==> config.mk <==
export PLATFORM = ihp-sg13g2
export DESIGN_NAME = mem_access_ctrl
export DESIGN_NICKNAME = d
export VERILOG_FILES = /design/src/rtl/mem_access_ctrl_pkg.sv /design/src/rtl/mem_op_decode.sv /design/src/rtl/mem_access_ctrl.sv
export SDC_FILE = /design/constraint.sdc
export NUM_CORES = 1
export LEC_CHECK = 0
export ABC_AREA = 1
export BUFFER_PORTS_ARGS = -buffer_cell sg13g2_buf_1
export CELL_PAD_IN_SITES_DETAIL_PLACEMENT = 2
export CELL_PAD_IN_SITES_GLOBAL_PLACEMENT = 2
export CORE_ASPECT_RATIO = 0.8
export CORE_MARGIN = 35
export CORE_UTILIZATION = 28
export CTS_CLUSTER_SIZE = 6
export DETAILED_ROUTE_END_ITERATION = 10
export GPL_TIMING_DRIVEN = 0
export PLACE_DENSITY_LB_ADDON = 0.25
export SLEW_MARGIN = 20
export SYNTH_ARGS = -nofsm -noshare
export SYNTH_HDL_FRONTEND = slang
export SYNTH_SLANG_ARGS = --single-unit
==> constraint.sdc <==
create_clock -name clk -period 2.3 [get_ports clk]
set_input_delay 0.115 -clock clk [delete_from_list [all_inputs] [get_ports clk]]
set_output_delay 0.115 -clock clk [all_outputs]
set_load 0.1 [all_outputs]
==> src/rtl/mem_access_ctrl_pkg.sv <==
// Shared Y86 definitions for the memory-stage controller: icodes, status codes
// and the controller FSM encoding.
package mem_access_ctrl_pkg;

   localparam int DATA_WID = 64;
   localparam int ADDR_WID = 4;

   localparam logic [3:0] I_HALT  = 4'h0;
   localparam logic [3:0] I_NOP   = 4'h1;
   localparam logic [3:0] I_RRMOV = 4'h2;
   localparam logic [3:0] I_IRMOV = 4'h3;
   localparam logic [3:0] I_RMMOV = 4'h4;
   localparam logic [3:0] I_MRMOV = 4'h5;
   localparam logic [3:0] I_OPQ   = 4'h6;
   localparam logic [3:0] I_JXX   = 4'h7;
   localparam logic [3:0] I_CALL  = 4'h8;
   localparam logic [3:0] I_RET   = 4'h9;
   localparam logic [3:0] I_PUSH  = 4'hA;
   localparam logic [3:0] I_POP   = 4'hB;

   localparam logic [3:0] STAT_AOK = 4'h1;
   localparam logic [3:0] STAT_HLT = 4'h2;
   localparam logic [3:0] STAT_ADR = 4'h3;
   localparam logic [3:0] STAT_INS = 4'h4;

   typedef enum logic [1:0] {
      MS_IDLE = 2'd0,
      MS_REQ  = 2'd1,
      MS_DONE = 2'd2,
      MS_HALT = 2'd3
   } ms_state_e;

endpackage

==> src/rtl/mem_op_decode.sv <==
// Combinational decode of a Y86 instruction into data-memory address, write
// data and access direction.
module mem_op_decode
   import mem_access_ctrl_pkg::*;
#(
   parameter int DATA_W  = DATA_WID,
   parameter int ICODE_W = ADDR_WID
) (
   input  logic [ICODE_W-1:0] icode,
   input  logic [DATA_W-1:0]  val_a,
   input  logic [DATA_W-1:0]  val_e,
   input  logic [DATA_W-1:0]  val_p,
   output logic [DATA_W-1:0]  addr,
   output logic [DATA_W-1:0]  wdata,
   output logic               rd,
   output logic               wr
);

   // Address/data/direction selection per icode.
   always_comb begin
      addr  = '0;
      wdata = '0;
      rd    = 1'b0;
      wr    = 1'b0;
      case (icode)
         I_RMMOV, I_PUSH: begin
            addr  = val_e;
            wdata = val_a;
            wr    = 1'b1;
         end
         I_CALL: begin
            addr  = val_e;
            wdata = val_p;
            wr    = 1'b1;
         end
         I_MRMOV: begin
            addr = val_e;
            rd   = 1'b1;
         end
         I_POP, I_RET: begin
            addr = val_a;
            rd   = 1'b1;
         end
         default: begin
            addr  = '0;
            wdata = '0;
            rd    = 1'b0;
            wr    = 1'b0;
         end
      endcase
   end

endmodule

==> src/rtl/mem_access_ctrl.sv <==
// Y86 memory-stage controller: accepts decoded instructions, runs a req/ack
// data-memory access with timeout, and hands valM/status to write-back.
module mem_access_ctrl
   import mem_access_ctrl_pkg::*;
#(
   parameter int DATA_W   = DATA_WID,
   parameter int ICODE_W  = ADDR_WID,
   parameter int MEM_SIZE = 1024,
   parameter int TIMEOUT  = 15
) (
   input  logic               clk,
   input  logic               rst_n,
   input  logic               in_valid,
   output logic               in_ready,
   input  logic [ICODE_W-1:0] in_icode,
   input  logic [ICODE_W-1:0] in_stat,
   input  logic [DATA_W-1:0]  in_valA,
   input  logic [DATA_W-1:0]  in_valE,
   input  logic [DATA_W-1:0]  in_valP,
   output logic               dmem_req,
   output logic               dmem_we,
   output logic [DATA_W-1:0]  dmem_addr,
   output logic [DATA_W-1:0]  dmem_wdata,
   input  logic               dmem_ack,
   input  logic               dmem_err,
   input  logic [DATA_W-1:0]  dmem_rdata,
   output logic               out_valid,
   input  logic               out_ready,
   output logic [ICODE_W-1:0] out_icode,
   output logic [DATA_W-1:0]  out_valE,
   output logic [DATA_W-1:0]  out_valM,
   output logic [ICODE_W-1:0] out_stat,
   output logic               halted
);

   localparam int CNT_W = $clog2(TIMEOUT + 1);
   localparam logic [DATA_W:0] BYTES_C = (DATA_W + 1)'(DATA_W / 8);
   localparam logic [DATA_W:0] LIMIT_C = (DATA_W + 1)'(MEM_SIZE);

   ms_state_e          state_r;
   logic [CNT_W-1:0]   wait_cnt_r;
   logic               rd_r;

   logic [DATA_W-1:0]  dec_addr_s;
   logic [DATA_W-1:0]  dec_wdata_s;
   logic               dec_rd_s;
   logic               dec_wr_s;
   logic [DATA_W:0]    end_addr_s;
   logic               oob_s;
   logic               accept_s;
   logic               launch_req_s;
   logic [ICODE_W-1:0] launch_stat_s;

   mem_op_decode #(
      .DATA_W  (DATA_W),
      .ICODE_W (ICODE_W)
   ) u_decode (
      .icode (in_icode),
      .val_a (in_valA),
      .val_e (in_valE),
      .val_p (in_valP),
      .addr  (dec_addr_s),
      .wdata (dec_wdata_s),
      .rd    (dec_rd_s),
      .wr    (dec_wr_s)
   );

   // One extra bit so an address near the top of the space cannot wrap past the check.
   assign end_addr_s = {1'b0, dec_addr_s} + BYTES_C;
   assign oob_s      = end_addr_s > LIMIT_C;

   assign in_ready = (state_r == MS_IDLE) ||
                     ((state_r == MS_DONE) && out_ready && (out_stat == STAT_AOK));
   assign accept_s = in_valid && in_ready;

   // Status priority for a newly accepted instruction and whether it needs the bus.
   always_comb begin
      launch_stat_s = STAT_AOK;
      launch_req_s  = 1'b0;
      if (in_stat != STAT_AOK) begin
         launch_stat_s = in_stat;
      end else if (in_icode == I_HALT) begin
         launch_stat_s = STAT_HLT;
      end else if ((dec_rd_s || dec_wr_s) && oob_s) begin
         launch_stat_s = STAT_ADR;
      end else if (dec_rd_s || dec_wr_s) begin
         launch_req_s = 1'b1;
      end else begin
         launch_stat_s = STAT_AOK;
      end
   end

   // Controller FSM with registered bus and write-back outputs.
   always_ff @(posedge clk) begin
      if (!rst_n) begin
         state_r    <= MS_IDLE;
         wait_cnt_r <= '0;
         rd_r       <= 1'b0;
         dmem_req   <= 1'b0;
         dmem_we    <= 1'b0;
         dmem_addr  <= '0;
         dmem_wdata <= '0;
         out_valid  <= 1'b0;
         out_icode  <= '0;
         out_valE   <= '0;
         out_valM   <= '0;
         out_stat   <= STAT_AOK;
         halted     <= 1'b0;
      end else begin
         case (state_r)
            MS_IDLE: begin
               out_valid <= 1'b0;
            end
            MS_REQ: begin
               if (dmem_ack && !dmem_err) begin
                  state_r   <= MS_DONE;
                  dmem_req  <= 1'b0;
                  dmem_we   <= 1'b0;
                  out_valid <= 1'b1;
                  out_valM  <= rd_r ? dmem_rdata : '0;
                  out_stat  <= STAT_AOK;
               end else if (dmem_err || (wait_cnt_r == CNT_W'(TIMEOUT - 1))) begin
                  state_r   <= MS_DONE;
                  dmem_req  <= 1'b0;
                  dmem_we   <= 1'b0;
                  out_valid <= 1'b1;
                  out_valM  <= '0;
                  out_stat  <= STAT_ADR;
               end else begin
                  wait_cnt_r <= wait_cnt_r + CNT_W'(1);
               end
            end
            MS_DONE: begin
               if (out_ready && (out_stat != STAT_AOK)) begin
                  state_r   <= MS_HALT;
                  out_valid <= 1'b0;
                  halted    <= 1'b1;
               end else if (out_ready) begin
                  state_r   <= MS_IDLE;
                  out_valid <= 1'b0;
               end else begin
                  out_valid <= 1'b1;
               end
            end
            MS_HALT: begin
               halted    <= 1'b1;
               dmem_req  <= 1'b0;
               out_valid <= 1'b0;
            end
            default: begin
               state_r <= MS_IDLE;
            end
         endcase

         // Launch overrides the per-state defaults; only legal from IDLE or a clean DONE handshake.
         if (accept_s) begin
            state_r    <= launch_req_s ? MS_REQ : MS_DONE;
            wait_cnt_r <= '0;
            rd_r       <= dec_rd_s;
            dmem_req   <= launch_req_s;
            dmem_we    <= launch_req_s && dec_wr_s;
            dmem_addr  <= dec_addr_s;
            dmem_wdata <= dec_wdata_s;
            out_valid  <= !launch_req_s;
            out_icode  <= in_icode;
            out_valE   <= in_valE;
            out_valM   <= '0;
            out_stat   <= launch_stat_s;
         end
      end
   end

endmodule

==> results_tabular.tex, run 1 <==
\begin{tabular}{lr}
\hline
Metric & Value \\
\hline
\multicolumn{2}{l}{\textbf{Logic synthesis}} \\
\quad Mux share of post-synthesis cell area & 0\% \\
\quad XOR/XNOR Fraction of Synth Area & 1.042\% \\
\quad Dominant combinational cell family by area after synthesis & simple AND/OR/NAND/NOR gates \\
\quad Compound-gate portion of the synthesized area & 16.17\% \\
\quad Post-synthesis cell type count & 30 \\
\quad Register area share after synthesis & 53.70\% \\
\quad Area of the mapped netlist & 25,090 um2 \\
\quad Post-synthesis instance total & 1,660 \\
\quad Simple-gate share of the synthesized area & 22.04\% \\
\quad Post-synthesis register bit count & 275 \\
\quad Mean area per synthesized cell & 15.11 um2 \\
\quad Yosys warnings & 1 \\
\multicolumn{2}{l}{\textbf{CTS}} \\
\quad Largest buffer count on any clock path & 3 \\
\quad H-tree level count & 3 \\
\quad Number of sinks on the clock net & 275 \\
\quad Clock buffers created by TritonCTS & 55 \\
\quad Skew-Pair Late Insertion Delay & 290 ps \\
\quad Clock tree from TritonCTS & built \\
\quad Cell chosen for the clock root & buf\_16 \\
\quad Clock transition at path regs & 20 ps \\
\multicolumn{2}{l}{\textbf{Floorplan}} \\
\quad I/O pins & 539 \\
\quad Num tapcells & 0 \\
\quad Die Span Y & 337.7 um \\
\quad Effective utilization at floorplan & 28.34\% \\
\quad Die area & 136,700 um2 \\
\quad Total number of placement rows & 70 \\
\quad Area of the core region & 88,520 um2 \\
\quad Horizontal die dimension & 404.7 um \\
\multicolumn{2}{l}{\textbf{Place}} \\
\quad Number of buffers added on ports & 538 \\
\quad HPWL Detailed & 93,140 um \\
\quad Routability cong. & 0.5691 \\
\quad Post-detailed-placement cell area & 31,750 um2 \\
\multicolumn{2}{l}{\textbf{Worst setup path}} \\
\quad Setup crit end & dmem\_we \\
\quad CP max-delay cell & o21ai\_1 \\
\quad Internal reg-to-reg setup slack & -100 ps \\
\quad Length in cells of the worst reg-to-reg path & 12 \\
\quad Reg-to-reg startpoint & out\_stat[2] \\
\quad Critical Path Most Common Cell & nand3\_1 \\
\quad Critical path class & primary input to flip-flop \\
\quad Type of destination of the critical path & flip-flop \\
\quad First element of the critical path & in\_icode[2] \\
\quad Critical path's largest stage delay & 170 ps \\
\quad RR Endpoint & out\_valE[19] \\
\quad Maximum fanout along the worst path & 8 \\
\quad Data arrival time of the critical path & 2900 ps \\
\quad Worst EP required & 2460 ps \\
\quad Category of the worst setup path launch point & primary input \\
\multicolumn{2}{l}{\textbf{Drt}} \\
\quad Overall via count from detail\_route & 16,550 \\
\quad Number of design-rule violations left by the first detailed-router iteration & 897 \\
\quad Drc violations & 0 \\
\quad Number of routed nets with antenna violations & 0 \\
\quad Average vias per placed instance & 5.666 \\
\quad Wire length reported by the detailed router & 117,800 um \\
\quad Post-detailed-route wirelength per cell & 40.33 um \\
\quad Number of detailed-route iterations in the first pass & 5 \\
\multicolumn{2}{l}{\textbf{Hold path}} \\
\quad Min-Delay Path Class & primary input to flip-flop \\
\quad Hold path start & dmem\_rdata[10] \\
\multicolumn{2}{l}{\textbf{Power}} \\
\quad Worst voltage drop across the vdd grid & 11.88 mV \\
\quad Power density over the cells & 393.7 nW/um2 \\
\quad Static leakage power & 3263 nW \\
\multicolumn{2}{l}{\textbf{Timing}} \\
\quad Crit path time final & 2737 ps \\
\quad Setup violators final & 17 \\
\quad Unrepaired setup endpoints after global routing & true \\
\quad Period Utilization, post-route & 119.0\% \\
\quad Max Fclk & 365.3 MHz \\
\quad Worst-case setup margin in the final layout & -437.2 ps \\
\quad Total negative setup slack & -2891 ps \\
\quad Count of endpoints failing hold in the final timing report & 0 \\
\quad Slew Viols, Final & 0 \\
\quad Hold slack & 54.37 ps \\
\quad Pins over their fanout limit & 0 \\
\quad Final clock skew & 6.583 ps \\
\quad Transition time of the tightest slew-check pin & 518.5 ps \\
\quad Remaining max-slew budget at the tightest pin & 79.32\% \\
\multicolumn{2}{l}{\textbf{Cells and area}} \\
\quad End-of-flow core utilization & 43.72\% \\
\quad Final net count & 3,189 \\
\quad Most common cell after layout, fill and taps aside & buf\_1 \\
\quad Fraction of final layout cells sized beyond drive strength 1 & 8.048\% \\
\quad Top library cells by usage in the layout, fill and taps aside & buf\_1, nand2\_1, dfrbpq\_1, tiehi, o21ai\_1 \\
\quad Number of inserted diodes & 0 \\
\quad P\&R area growth vs syn & 54.27\% \\
\quad Final design instance area without fill & 38,700 um2 \\
\multicolumn{2}{l}{\textbf{GRT}} \\
\quad Overall fraction of global-route tracks in use & 10.90\% \\
\quad Total global routing overflow & 0 \\
\quad Largest net degree at the start of global routing & 9 \\
\quad Number of antenna violations at the first check in global routing & 0 \\
\quad Vias in the first global route & 17,830 \\
\quad Global-route wire length before repair & 163,000 um \\
\multicolumn{2}{l}{\textbf{Outcome}} \\
\quad Violated checks & negative setup slack \\
\quad Outcome & finished, violations left \\
\multicolumn{2}{l}{\textbf{Flow run}} \\
\quad Maxcap violations & 0 \\
\hline
\end{tabular}
-- repair_timing --
item,CTS,global route
hold endpoints to repair,137,0
setup buffers,134,21
pin swaps,75,43
hold buffers,134,0
resized for setup,140,42
endpoints found under the setup margin,190,129
-- metal layers --
| layer | global-route usage [%] | vias up | routed length, um |
|---|---|---|---|
| Metal5 | 0 | - | 18 |
| Metal4 | 0.2459 | 2 | 2794 |
| Metal3 | 15.44 | 304 | 46040 |
| Metal2 | 29.39 | 8171 | 68910 |
| Metal1 | - | 8068 | - |
-- worst min path at each step --
| stage | to | slack [ps] | cells past startpoint |
|---|---|---|---|
| finish | out_valM[10] | 50 | 3 |
| global route | dmem_wdata[39] | 4 | 3 |
| CTS | dmem_wdata[63] | 0.7 | 3 |
| detailed placement | out_icode[0] | 280 | 2 |
| global placement | out_valE[9] | 280 | 2 |
| floorplan | out_stat[0] | 180 | 1 |
-- state kept, by name, indices dropped and copies added (netlist names) --
signal / cells
out_stat: 4
out_valE: 64
out_valid: 1
dmem_we: 1
dmem_addr: 64
out_icode: 4
wait_cnt_r: 4
state_r: 2
halted: 1
dmem_wdata: 64
out_valM: 64
dmem_req: 1
rd_r: 1
-- final cells by class --
class / count / area, um2
plain buffers: 116 / 1110
clock buffers: 57 / 2586
clock inverters: 1 / 5.443
fillers: 6040 / 49820
inverters: 144 / 847.3
multi-input cells: 1123 / 10180
flip-flops and latches: 275 / 13470
tie cells: 275 / 1996
repair buffers: 929 / 8504
-- synthesized netlist by cell type (all sizes together) --
cell type / number / area (um2)
a22oi: 102 / 1107
a21oi: 92 / 845.5
nand3: 31 / 281.2
inv: 144 / 802.0
nand3b: 5 / 63.50
xor2: 3 / 43.55
nor2b: 20 / 181.4
nor3: 30 / 323.0
tiehi: 1 / 7.258
nor2: 124 / 929.0
or2: 1 / 9.072
nand2: 378 / 2754
nor4: 7 / 97.98
and3: 1 / 12.70
xnor2: 15 / 217.7
buf: 117 / 958.0
o21ai: 232 / 2105
dfrbpq: 275 / 13470
nand2b: 9 / 81.65
nand4: 73 / 794.7
-- critical path: cells and delay by family --
family / cells / cell delay (ps)
buffers and inverters: 13 / 1210
and+or+nand+nor: 13 / 1240
AOI/OAI and AO/OA: 3 / 340
-- where the power goes --
group / internal (mW) / switching [mW] / total, mW
clock: 3.60 / 1.75 / 5.35
combinational: 0.660 / 2.24 / 2.90
sequential: 6.88 / 0.103 / 6.99
-- logic make-up after synthesis --
kind of cell | count (synthesis)
AND/OR/NAND/NOR | 679
AO/OA/AOI/OAI | 426
flip-flops | 275
buffers and inverters | 261
XOR/XNOR | 18
other | 1
-- stage by stage --
| stage | total power, mW | worst slack (ps) | std cells |
|---|---|---|---|
| 6_report | 15.24 | -437.2 | 2920 |
| 2_1_floorplan | 8.674 | -10.07 | 1934 |
| 5_1_grt | 15.68 | -617.8 | 2920 |
| 3_5_place_dp | 9.628 | -2310 | 2577 |
| 4_1_cts | 15.22 | -387.8 | 2901 |
| 3_3_place_gp | 9.447 | -1221 | 2472 |
Note: power is estimated with default switching activity, not from simulation.
==> run 2: changes to the inputs <==
--- a/config.mk
+++ b/config.mk
@@ -9,7 +9,7 @@
 export BUFFER_PORTS_ARGS = -buffer_cell sg13g2_buf_1
 export CELL_PAD_IN_SITES_DETAIL_PLACEMENT = 2
 export CELL_PAD_IN_SITES_GLOBAL_PLACEMENT = 2
-export CORE_ASPECT_RATIO = 0.8
+export CORE_ASPECT_RATIO = 0.6
 export CORE_MARGIN = 35
 export CORE_UTILIZATION = 28
 export CTS_CLUSTER_SIZE = 6
==> results_tabular.tex, run 2 (synthesized netlist as in run 1, its figures left out) <==
\begin{tabular}{lr}
\hline
Metric & Value \\
\hline
\multicolumn{2}{l}{\textbf{Cells and area}} \\
\quad Most common cell after layout, fill and taps aside & buf\_1 \\
\quad Final net count & 3,172 (-0.53\%) \\
\quad Fraction of final layout cells sized beyond drive strength 1 & 8.474\% (+0.43 points) \\
\quad Number of inserted diodes & 0 (unchanged) \\
\quad Fillers & 5,962 (-1.3\%) \\
\quad Top library cells by usage in the layout, fill and taps aside & buf\_1, nand2\_1, dfrbpq\_1, tiehi, o21ai\_1 \\
\quad P\&R area growth vs syn & 54.58\% \\
\quad Final design instance area without fill & 38,780 um2 (+0.21\%) \\
\multicolumn{2}{l}{\textbf{Worst setup path}} \\
\quad Worst EP required & 2460 ps (about the same) \\
\quad Type of destination of the critical path & flip-flop \\
\quad Category of the worst setup path launch point & primary input \\
\quad Data arrival time of the critical path & 2870 ps (-30 ps) \\
\quad Setup crit end & dmem\_we \\
\quad RR Endpoint & out\_valE[23] \\
\quad First element of the critical path & in\_icode[0] \\
\quad Maximum fanout along the worst path & 8 (unchanged) \\
\quad Reg-to-reg startpoint & out\_stat[1] \\
\quad Internal reg-to-reg setup slack & 280 ps (+380 ps) \\
\quad Critical Path Most Common Cell & buf\_1 \\
\quad Critical path's largest stage delay & 160 ps (about the same) \\
\quad Length in cells of the worst reg-to-reg path & 12 (unchanged) \\
\quad CP max-delay cell & buf\_4 \\
\quad Critical path class & primary input to flip-flop \\
\multicolumn{2}{l}{\textbf{CTS}} \\
\quad Clock buffers created by TritonCTS & 55 (unchanged) \\
\quad Cell chosen for the clock root & buf\_16 \\
\quad Number of sinks on the clock net & 275 (unchanged) \\
\quad H-tree level count & 3 (unchanged) \\
\quad Skew-Pair Late Insertion Delay & 280 ps (about the same) \\
\quad Clock tree from TritonCTS & built \\
\quad Largest buffer count on any clock path & 3 (unchanged) \\
\quad Clock transition at path regs & 20 ps (about the same) \\
\multicolumn{2}{l}{\textbf{Floorplan}} \\
\quad Die Span Y & 301.9 um (-11\%) \\
\quad Area of the core region & 87,640 um2 (-1.0\%) \\
\quad Die area & 137,800 um2 (+0.82\%) \\
\quad I/O pins & 539 (unchanged) \\
\quad Total number of placement rows & 60 (-14\%) \\
\quad Horizontal die dimension & 456.5 um (+13\%) \\
\quad Num tapcells & 0 (unchanged) \\
\quad Effective utilization at floorplan & 28.63\% (+0.29 points) \\
\multicolumn{2}{l}{\textbf{Timing}} \\
\quad Remaining max-slew budget at the tightest pin & 78.85\% (-0.47 points) \\
\quad Count of endpoints failing hold in the final timing report & 0 (unchanged) \\
\quad Pins over their fanout limit & 0 (unchanged) \\
\quad Final clock skew & 7.006 ps (+0.4238 ps) \\
\quad Crit path time final & 2712 ps (-25.62 ps) \\
\quad Setup violators final & 6 (-11) \\
\quad Worst-case setup margin in the final layout & -411.6 ps (+25.62 ps) \\
\quad Max Fclk & 368.8 MHz (+0.94\%) \\
\quad Unrepaired setup endpoints after global routing & true \\
\quad Hold slack & 54.48 ps (+0.1141 ps) \\
\quad Transition time of the tightest slew-check pin & 530.4 ps (+11.82 ps) \\
\quad Slew Viols, Final & 0 (unchanged) \\
\quad Period Utilization, post-route & 117.9\% (-1.1 points) \\
\quad Total negative setup slack & -2243 ps (+648.1 ps) \\
\multicolumn{2}{l}{\textbf{Drt}} \\
\quad Wire length reported by the detailed router & 121,800 um (+3.5\%) \\
\quad Number of detailed-route iterations in the first pass & 5 (unchanged) \\
\quad Number of design-rule violations left by the first detailed-router iteration & 899 (+0.22\%) \\
\quad Drc violations & 0 (unchanged) \\
\quad Overall via count from detail\_route & 16,330 (-1.3\%) \\
\quad Number of routed nets with antenna violations & 0 (unchanged) \\
\quad Average vias per placed instance & 5.624 (-0.74\%) \\
\quad Post-detailed-route wirelength per cell & 41.97 um (+4.1\%) \\
\multicolumn{2}{l}{\textbf{GRT}} \\
\quad Metal2 track demand over resource & 27.42\% (-2.0 points) \\
\quad Global-route wire length before repair & 166,500 um (+2.2\%) \\
\quad Largest net degree at the start of global routing & 9 (unchanged) \\
\quad Overall fraction of global-route tracks in use & 11.06\% (+0.17 points) \\
\quad Number of antenna violations at the first check in global routing & 0 (unchanged) \\
\quad Vias in the first global route & 18,000 (+0.95\%) \\
\quad Metal3 routing resource usage after global routing & 17.68\% (+2.2 points) \\
\quad GRT Max-Usage Layer & Metal2 \\
\quad Total global routing overflow & 0 (unchanged) \\
\quad GR Metal4 Demand/Resource & 0.1639\% (-0.082 points) \\
\multicolumn{2}{l}{\textbf{Place}} \\
\quad Post-detailed-placement cell area & 31,750 um2 (unchanged) \\
\quad Number of buffers added on ports & 538 (unchanged) \\
\quad Setup slack after placement & -2218 ps (+91.64 ps) \\
\quad Routability cong. & 0.5453 (-4.2\%) \\
\quad HPWL Detailed & 98,170 um (+5.4\%) \\
\multicolumn{2}{l}{\textbf{Outcome}} \\
\quad Violated checks & negative setup slack \\
\quad Outcome & finished, violations left \\
\multicolumn{2}{l}{\textbf{Power}} \\
\quad Overall power of the completed layout & 15.29 mW (+0.34\%) \\
\quad Worst voltage drop across the vdd grid & 10.78 mV (-9.2\%) \\
\quad Static leakage power & 3212 nW (-1.6\%) \\
\quad Power density over the cells & 394.2 nW/um2 (+0.14\%) \\
\multicolumn{2}{l}{\textbf{Flow run}} \\
\quad Maxcap violations & 0 (unchanged) \\
\multicolumn{2}{l}{\textbf{Hold path}} \\
\quad Min-Delay Path Class & primary input to flip-flop \\
\hline
\end{tabular}
[run 2: cell count changes in the layout (fill, tap and decap cells not counted), sizes merged]
| cell | before | now |
|---|---|---|
| buf | 968 | 954 |
| dlygate4sd3 | 134 | 131 |
[run 2: power by group]
| part | switching, mW | internal [mW] | total, mW |
|---|---|---|---|
| registers | 0.108 | 6.88 | 6.99 |
| clock network | 1.75 | 3.60 | 5.36 |
| logic | 2.27 | 0.676 | 2.94 |
[run 2: per-stage QoR]
stage	cells	util, %
4_1_cts	2881	43.96
3_5_place_dp	2577	36.23
2_1_floorplan	1934	-
6_report	2903	44.26
3_3_place_gp	2472	35.36
5_1_grt	2903	44.26
[run 2: per-layer routing]
layer	wire length (um)	share of wire [%]
Metal2	66810	55
Metal3	52910	43
Metal4	2084	1.7
Metal5	44	0.036
[run 2: layout make-up]
| class | instances | area, um2 | area share [%] |
|---|---|---|---|
| Inverter | 144 | 849.1 | 2.189 |
| Buffer | 116 | 1199 | 3.092 |
| Clock buffer | 57 | 2586 | 6.666 |
| Timing Repair Buffer | 912 | 8475 | 21.85 |
| Sequential cell | 275 | 13470 | 34.74 |
| Clock inverter | 1 | 5.443 | 0.01403 |
| Multi-Input combinational cell | 1123 | 10200 | 26.31 |
| Tie cell | 275 | 1996 | 5.146 |
[run 2: worst min path at each step]
stage                   from              to  slack, ps  cells after the start
3_3_place_gp     out_valE[8]     out_valE[8]        280                      2
2_1_floorplan          rst_n     out_stat[0]        180                      1
4_1_cts          in_valP[10]  dmem_wdata[10]        0.4                      3
3_5_place_dp   dmem_addr[39]   dmem_addr[39]        280                      2
6_report         in_valE[21]    out_valE[21]         50                      3
5_1_grt          in_valP[16]  dmem_wdata[16]         10                      3
[run 2: worst max-delay path, delay by kind of cell]
kind / cells / cell delay (ps)
buf+inv: 19 / 1600
simple gates: 9 / 910
compound gates: 2 / 230
[run 2: repair_timing]
action	in CTS	in global routing
hold endpoints to repair	134	0
setup buffers	121	25
resized for setup	171	32
hold buffers	131	0
pin swaps	68	38
setup endpoints to repair	198	222
cloned	0	0
==> run 3: changes to the inputs <==
--- a/config.mk
+++ b/config.mk
@@ -20,3 +20,4 @@
 export SYNTH_ARGS = -nofsm -noshare
 export SYNTH_HDL_FRONTEND = slang
 export SYNTH_SLANG_ARGS = --single-unit
+export TNS_END_PERCENT = 50
==> results_tabular.tex, run 3 (synthesized netlist as in run 1, its figures left out) <==
\begin{tabular}{lr}
\hline
Metric & Value \\
\hline
\multicolumn{2}{l}{\textbf{Outcome}} \\
\quad Outcome & finished, violations left \\
\quad Violated checks & negative setup slack \\
\multicolumn{2}{l}{\textbf{Place}} \\
\quad Routability cong. & 0.5395 (-1.1\%) \\
\quad HPWL Detailed & 98,970 um (+0.82\%) \\
\quad Cell count after placement & 2,577 (unchanged) \\
\quad Number of buffers added on ports & 538 (unchanged) \\
\quad Setup slack after placement & -2333 ps (-114.7 ps) \\
\quad Post-detailed-placement cell area & 31,750 um2 (about the same) \\
\multicolumn{2}{l}{\textbf{Worst setup path}} \\
\quad First element of the critical path & in\_icode[3] \\
\quad Setup crit end & out\_valid \\
\quad Internal reg-to-reg setup slack & 160 ps (-120 ps) \\
\quad CP max-delay cell & o21ai\_1 \\
\quad Maximum fanout along the worst path & 8 (unchanged) \\
\quad Critical path's largest stage delay & 210 ps (+50 ps) \\
\quad Reg-to-reg startpoint & out\_stat[1] \\
\quad Worst EP required & 2450 ps (about the same) \\
\quad Length in cells of the worst reg-to-reg path & 14 (+2) \\
\quad Category of the worst setup path launch point & primary input \\
\quad Data arrival time of the critical path & 3020 ps (+150 ps) \\
\quad Critical Path Most Common Cell & buf\_1 \\
\quad Critical path class & primary input to flip-flop \\
\quad RR Endpoint & dmem\_wdata[33] \\
\quad Type of destination of the critical path & flip-flop \\
\multicolumn{2}{l}{\textbf{Cells and area}} \\
\quad Number of inserted diodes & 0 (unchanged) \\
\quad Final design instance area without fill & 39,590 um2 (+2.1\%) \\
\quad Most common cell after layout, fill and taps aside & buf\_1 \\
\quad Final net count & 3,241 (+2.2\%) \\
\quad Post-route non-filler standard cell count & 2,972 (+2.4\%) \\
\quad P\&R area growth vs syn & 57.79\% \\
\quad Fraction of final layout cells sized beyond drive strength 1 & 10.43\% (+2.0 points) \\
\quad End-of-flow core utilization & 45.17\% (+0.92 points) \\
\quad Top library cells by usage in the layout, fill and taps aside & buf\_1, nand2\_1, dfrbpq\_1, tiehi, o21ai\_1 \\
\multicolumn{2}{l}{\textbf{Power}} \\
\quad Relative contribution of the clock network to total power & 34.9\% (about the same) \\
\quad Worst voltage drop across the vdd grid & 8.725 mV (-19\%) \\
\quad Part of the power in combinational logic & 19.5\% (+0.3 points) \\
\quad Net Switching & 4.174 mW (+1.1\%) \\
\quad Cell-internal power & 11.18 mW (+0.22\%) \\
\quad Overall power of the completed layout & 15.36 mW (+0.46\%) \\
\quad Power density over the cells & 388.0 nW/um2 (-1.6\%) \\
\quad Proportion of power drawn by flip-flops and latches & 45.5\% (-0.2 points) \\
\quad Switching share of power & 27.18\% (+0.18 points) \\
\quad Static leakage power & 3185 nW (-0.82\%) \\
\multicolumn{2}{l}{\textbf{Floorplan}} \\
\quad Die Span Y & 301.9 um (unchanged) \\
\quad Total number of placement rows & 60 (unchanged) \\
\quad I/O pins & 539 (unchanged) \\
\quad Effective utilization at floorplan & 28.63\% (unchanged) \\
\quad Area of the core region & 87,640 um2 (unchanged) \\
\quad Horizontal die dimension & 456.5 um (unchanged) \\
\quad Die area & 137,800 um2 (unchanged) \\
\quad Num tapcells & 0 (unchanged) \\
\multicolumn{2}{l}{\textbf{CTS}} \\
\quad Largest buffer count on any clock path & 3 (unchanged) \\
\quad Clock buffers created by TritonCTS & 55 (unchanged) \\
\quad Skew-Pair Late Insertion Delay & 280 ps (about the same) \\
\quad Clock tree from TritonCTS & built \\
\quad H-tree level count & 3 (unchanged) \\
\quad Cell chosen for the clock root & buf\_16 \\
\quad Number of sinks on the clock net & 275 (unchanged) \\
\quad Clock transition at path regs & 20 ps (about the same) \\
\multicolumn{2}{l}{\textbf{Flow run}} \\
\quad Maxcap violations & 0 (unchanged) \\
\multicolumn{2}{l}{\textbf{Drt}} \\
\quad Drc violations & 0 (unchanged) \\
\quad Overall via count from detail\_route & 16,800 (+2.9\%) \\
\quad Number of detailed-route iterations in the first pass & 4 (-1) \\
\quad Number of routed nets with antenna violations & 0 (unchanged) \\
\quad Wire length reported by the detailed router & 125,200 um (+2.7\%) \\
\quad Average vias per placed instance & 5.654 (+0.53\%) \\
\quad Number of design-rule violations left by the first detailed-router iteration & 895 (-0.44\%) \\
\quad Post-detailed-route wirelength per cell & 42.12 um (+0.35\%) \\
\multicolumn{2}{l}{\textbf{Timing}} \\
\quad Crit path time final & 2875 ps (+163.1 ps) \\
\quad Max Fclk & 347.9 MHz (-5.7\%) \\
\quad Final clock skew & 6.293 ps (-0.7136 ps) \\
\quad Remaining max-slew budget at the tightest pin & 79.31\% (+0.46 points) \\
\quad Transition time of the tightest slew-check pin & 518.7 ps (-11.65 ps) \\
\quad Pins over their fanout limit & 0 (unchanged) \\
\quad Total negative setup slack & -3310 ps (-1068 ps) \\
\quad Hold slack & 50.52 ps (-3.961 ps) \\
\quad Period Utilization, post-route & 125.0\% (+7.1 points) \\
\quad Unrepaired setup endpoints after global routing & true \\
\quad Count of endpoints failing hold in the final timing report & 0 (unchanged) \\
\quad Worst-case setup margin in the final layout & -574.7 ps (-163.1 ps) \\
\quad Slew Viols, Final & 0 (unchanged) \\
\quad Setup violators final & 7 (+1) \\
\multicolumn{2}{l}{\textbf{Hold path}} \\
\quad Hold path start & dmem\_rdata[33] \\
\quad Min-Delay Path Class & primary input to flip-flop \\
\multicolumn{2}{l}{\textbf{GRT}} \\
\quad Global-route wire length before repair & 169,500 um (+1.8\%) \\
\quad Vias in the first global route & 18,320 (+1.8\%) \\
\quad Overall fraction of global-route tracks in use & 11.27\% (+0.20 points) \\
\quad Total global routing overflow & 0 (unchanged) \\
\quad Number of antenna violations at the first check in global routing & 0 (unchanged) \\
\quad Largest net degree at the start of global routing & 9 (unchanged) \\
\hline
\end{tabular}
[run 3: changes by cell type in the layout (fill, tap and decap cells not counted), moves of 5 or more]
cell and delta:
a21oi_2 +6, nand2_2 +12, buf_1 +49, nand2_1 -12, inv_1 -5, nor2_1 -12
a21oi_1 -6, buf_8 +9, buf_2 +11, nor2_2 +12
[run 3: critical path: cells and delay by family]
kind,cells,cell delay (ps)
buffers and inverters,15,1210
and+or+nand+nor,13,1200
AOI/OAI and AO/OA,4,480
[run 3: worst min-delay path by stage]
stage                           to  cells past startpoint
detailed placement     out_valE[3]                      2
CTS                 dmem_wdata[38]                      3
global placement            halted                      2
global route        dmem_wdata[29]                      3
floorplan              out_stat[0]                      1
finish                out_valM[33]                      3
[run 3: area by class of cell]
cell class / instances / area (um2)
fill: 5871 / 48050
sequential: 275 / 13470
multi-input combinational: 1123 / 10360
timing repair buffer: 981 / 9018
clock buffer: 57 / 2586
tie: 275 / 1996
buffer: 116 / 1288
inverter: 144 / 861.8
clock inverter: 1 / 5.443
[run 3: per-layer routing]
| layer | wire [um] | vias to the layer above | part of all wire (%) | GRT usage [%] |
|---|---|---|---|---|
| Metal1 | - | 8168 | - | - |
| Metal2 | 68110 | 8319 | 54 | 27.80 |
| Metal3 | 53170 | 314 | 42 | 17.74 |
| Metal4 | 3837 | 2 | 3.1 | 0.6345 |
| Metal5 | 66 | - | 0.053 | 0 |
[run 3: what timing repair did]
action / 4_1_cts / 5_1_grt
setup buffers: 186 / 56
pin swaps: 80 / 73
gates resized for setup: 172 / 106
hold buffers: 128 / 0
hold endpoints to repair: 127 / 0
endpoints found under the setup margin: 188 / 187
[run 3: power by group through the flow]
| stage | clock, mW | combinational, mW | sequential (mW) |
|---|---|---|---|
| CTS | 5.39 | 2.93 | 6.99 |
| finish | 5.37 | 3.00 | 6.99 |
| detailed placement | 0 | 2.63 | 7.04 |
| floorplan | 0 | 0.691 | 7.98 |
| global route | 5.58 | 3.21 | 7.01 |
| global placement | 0 | 2.45 | 7.02 |
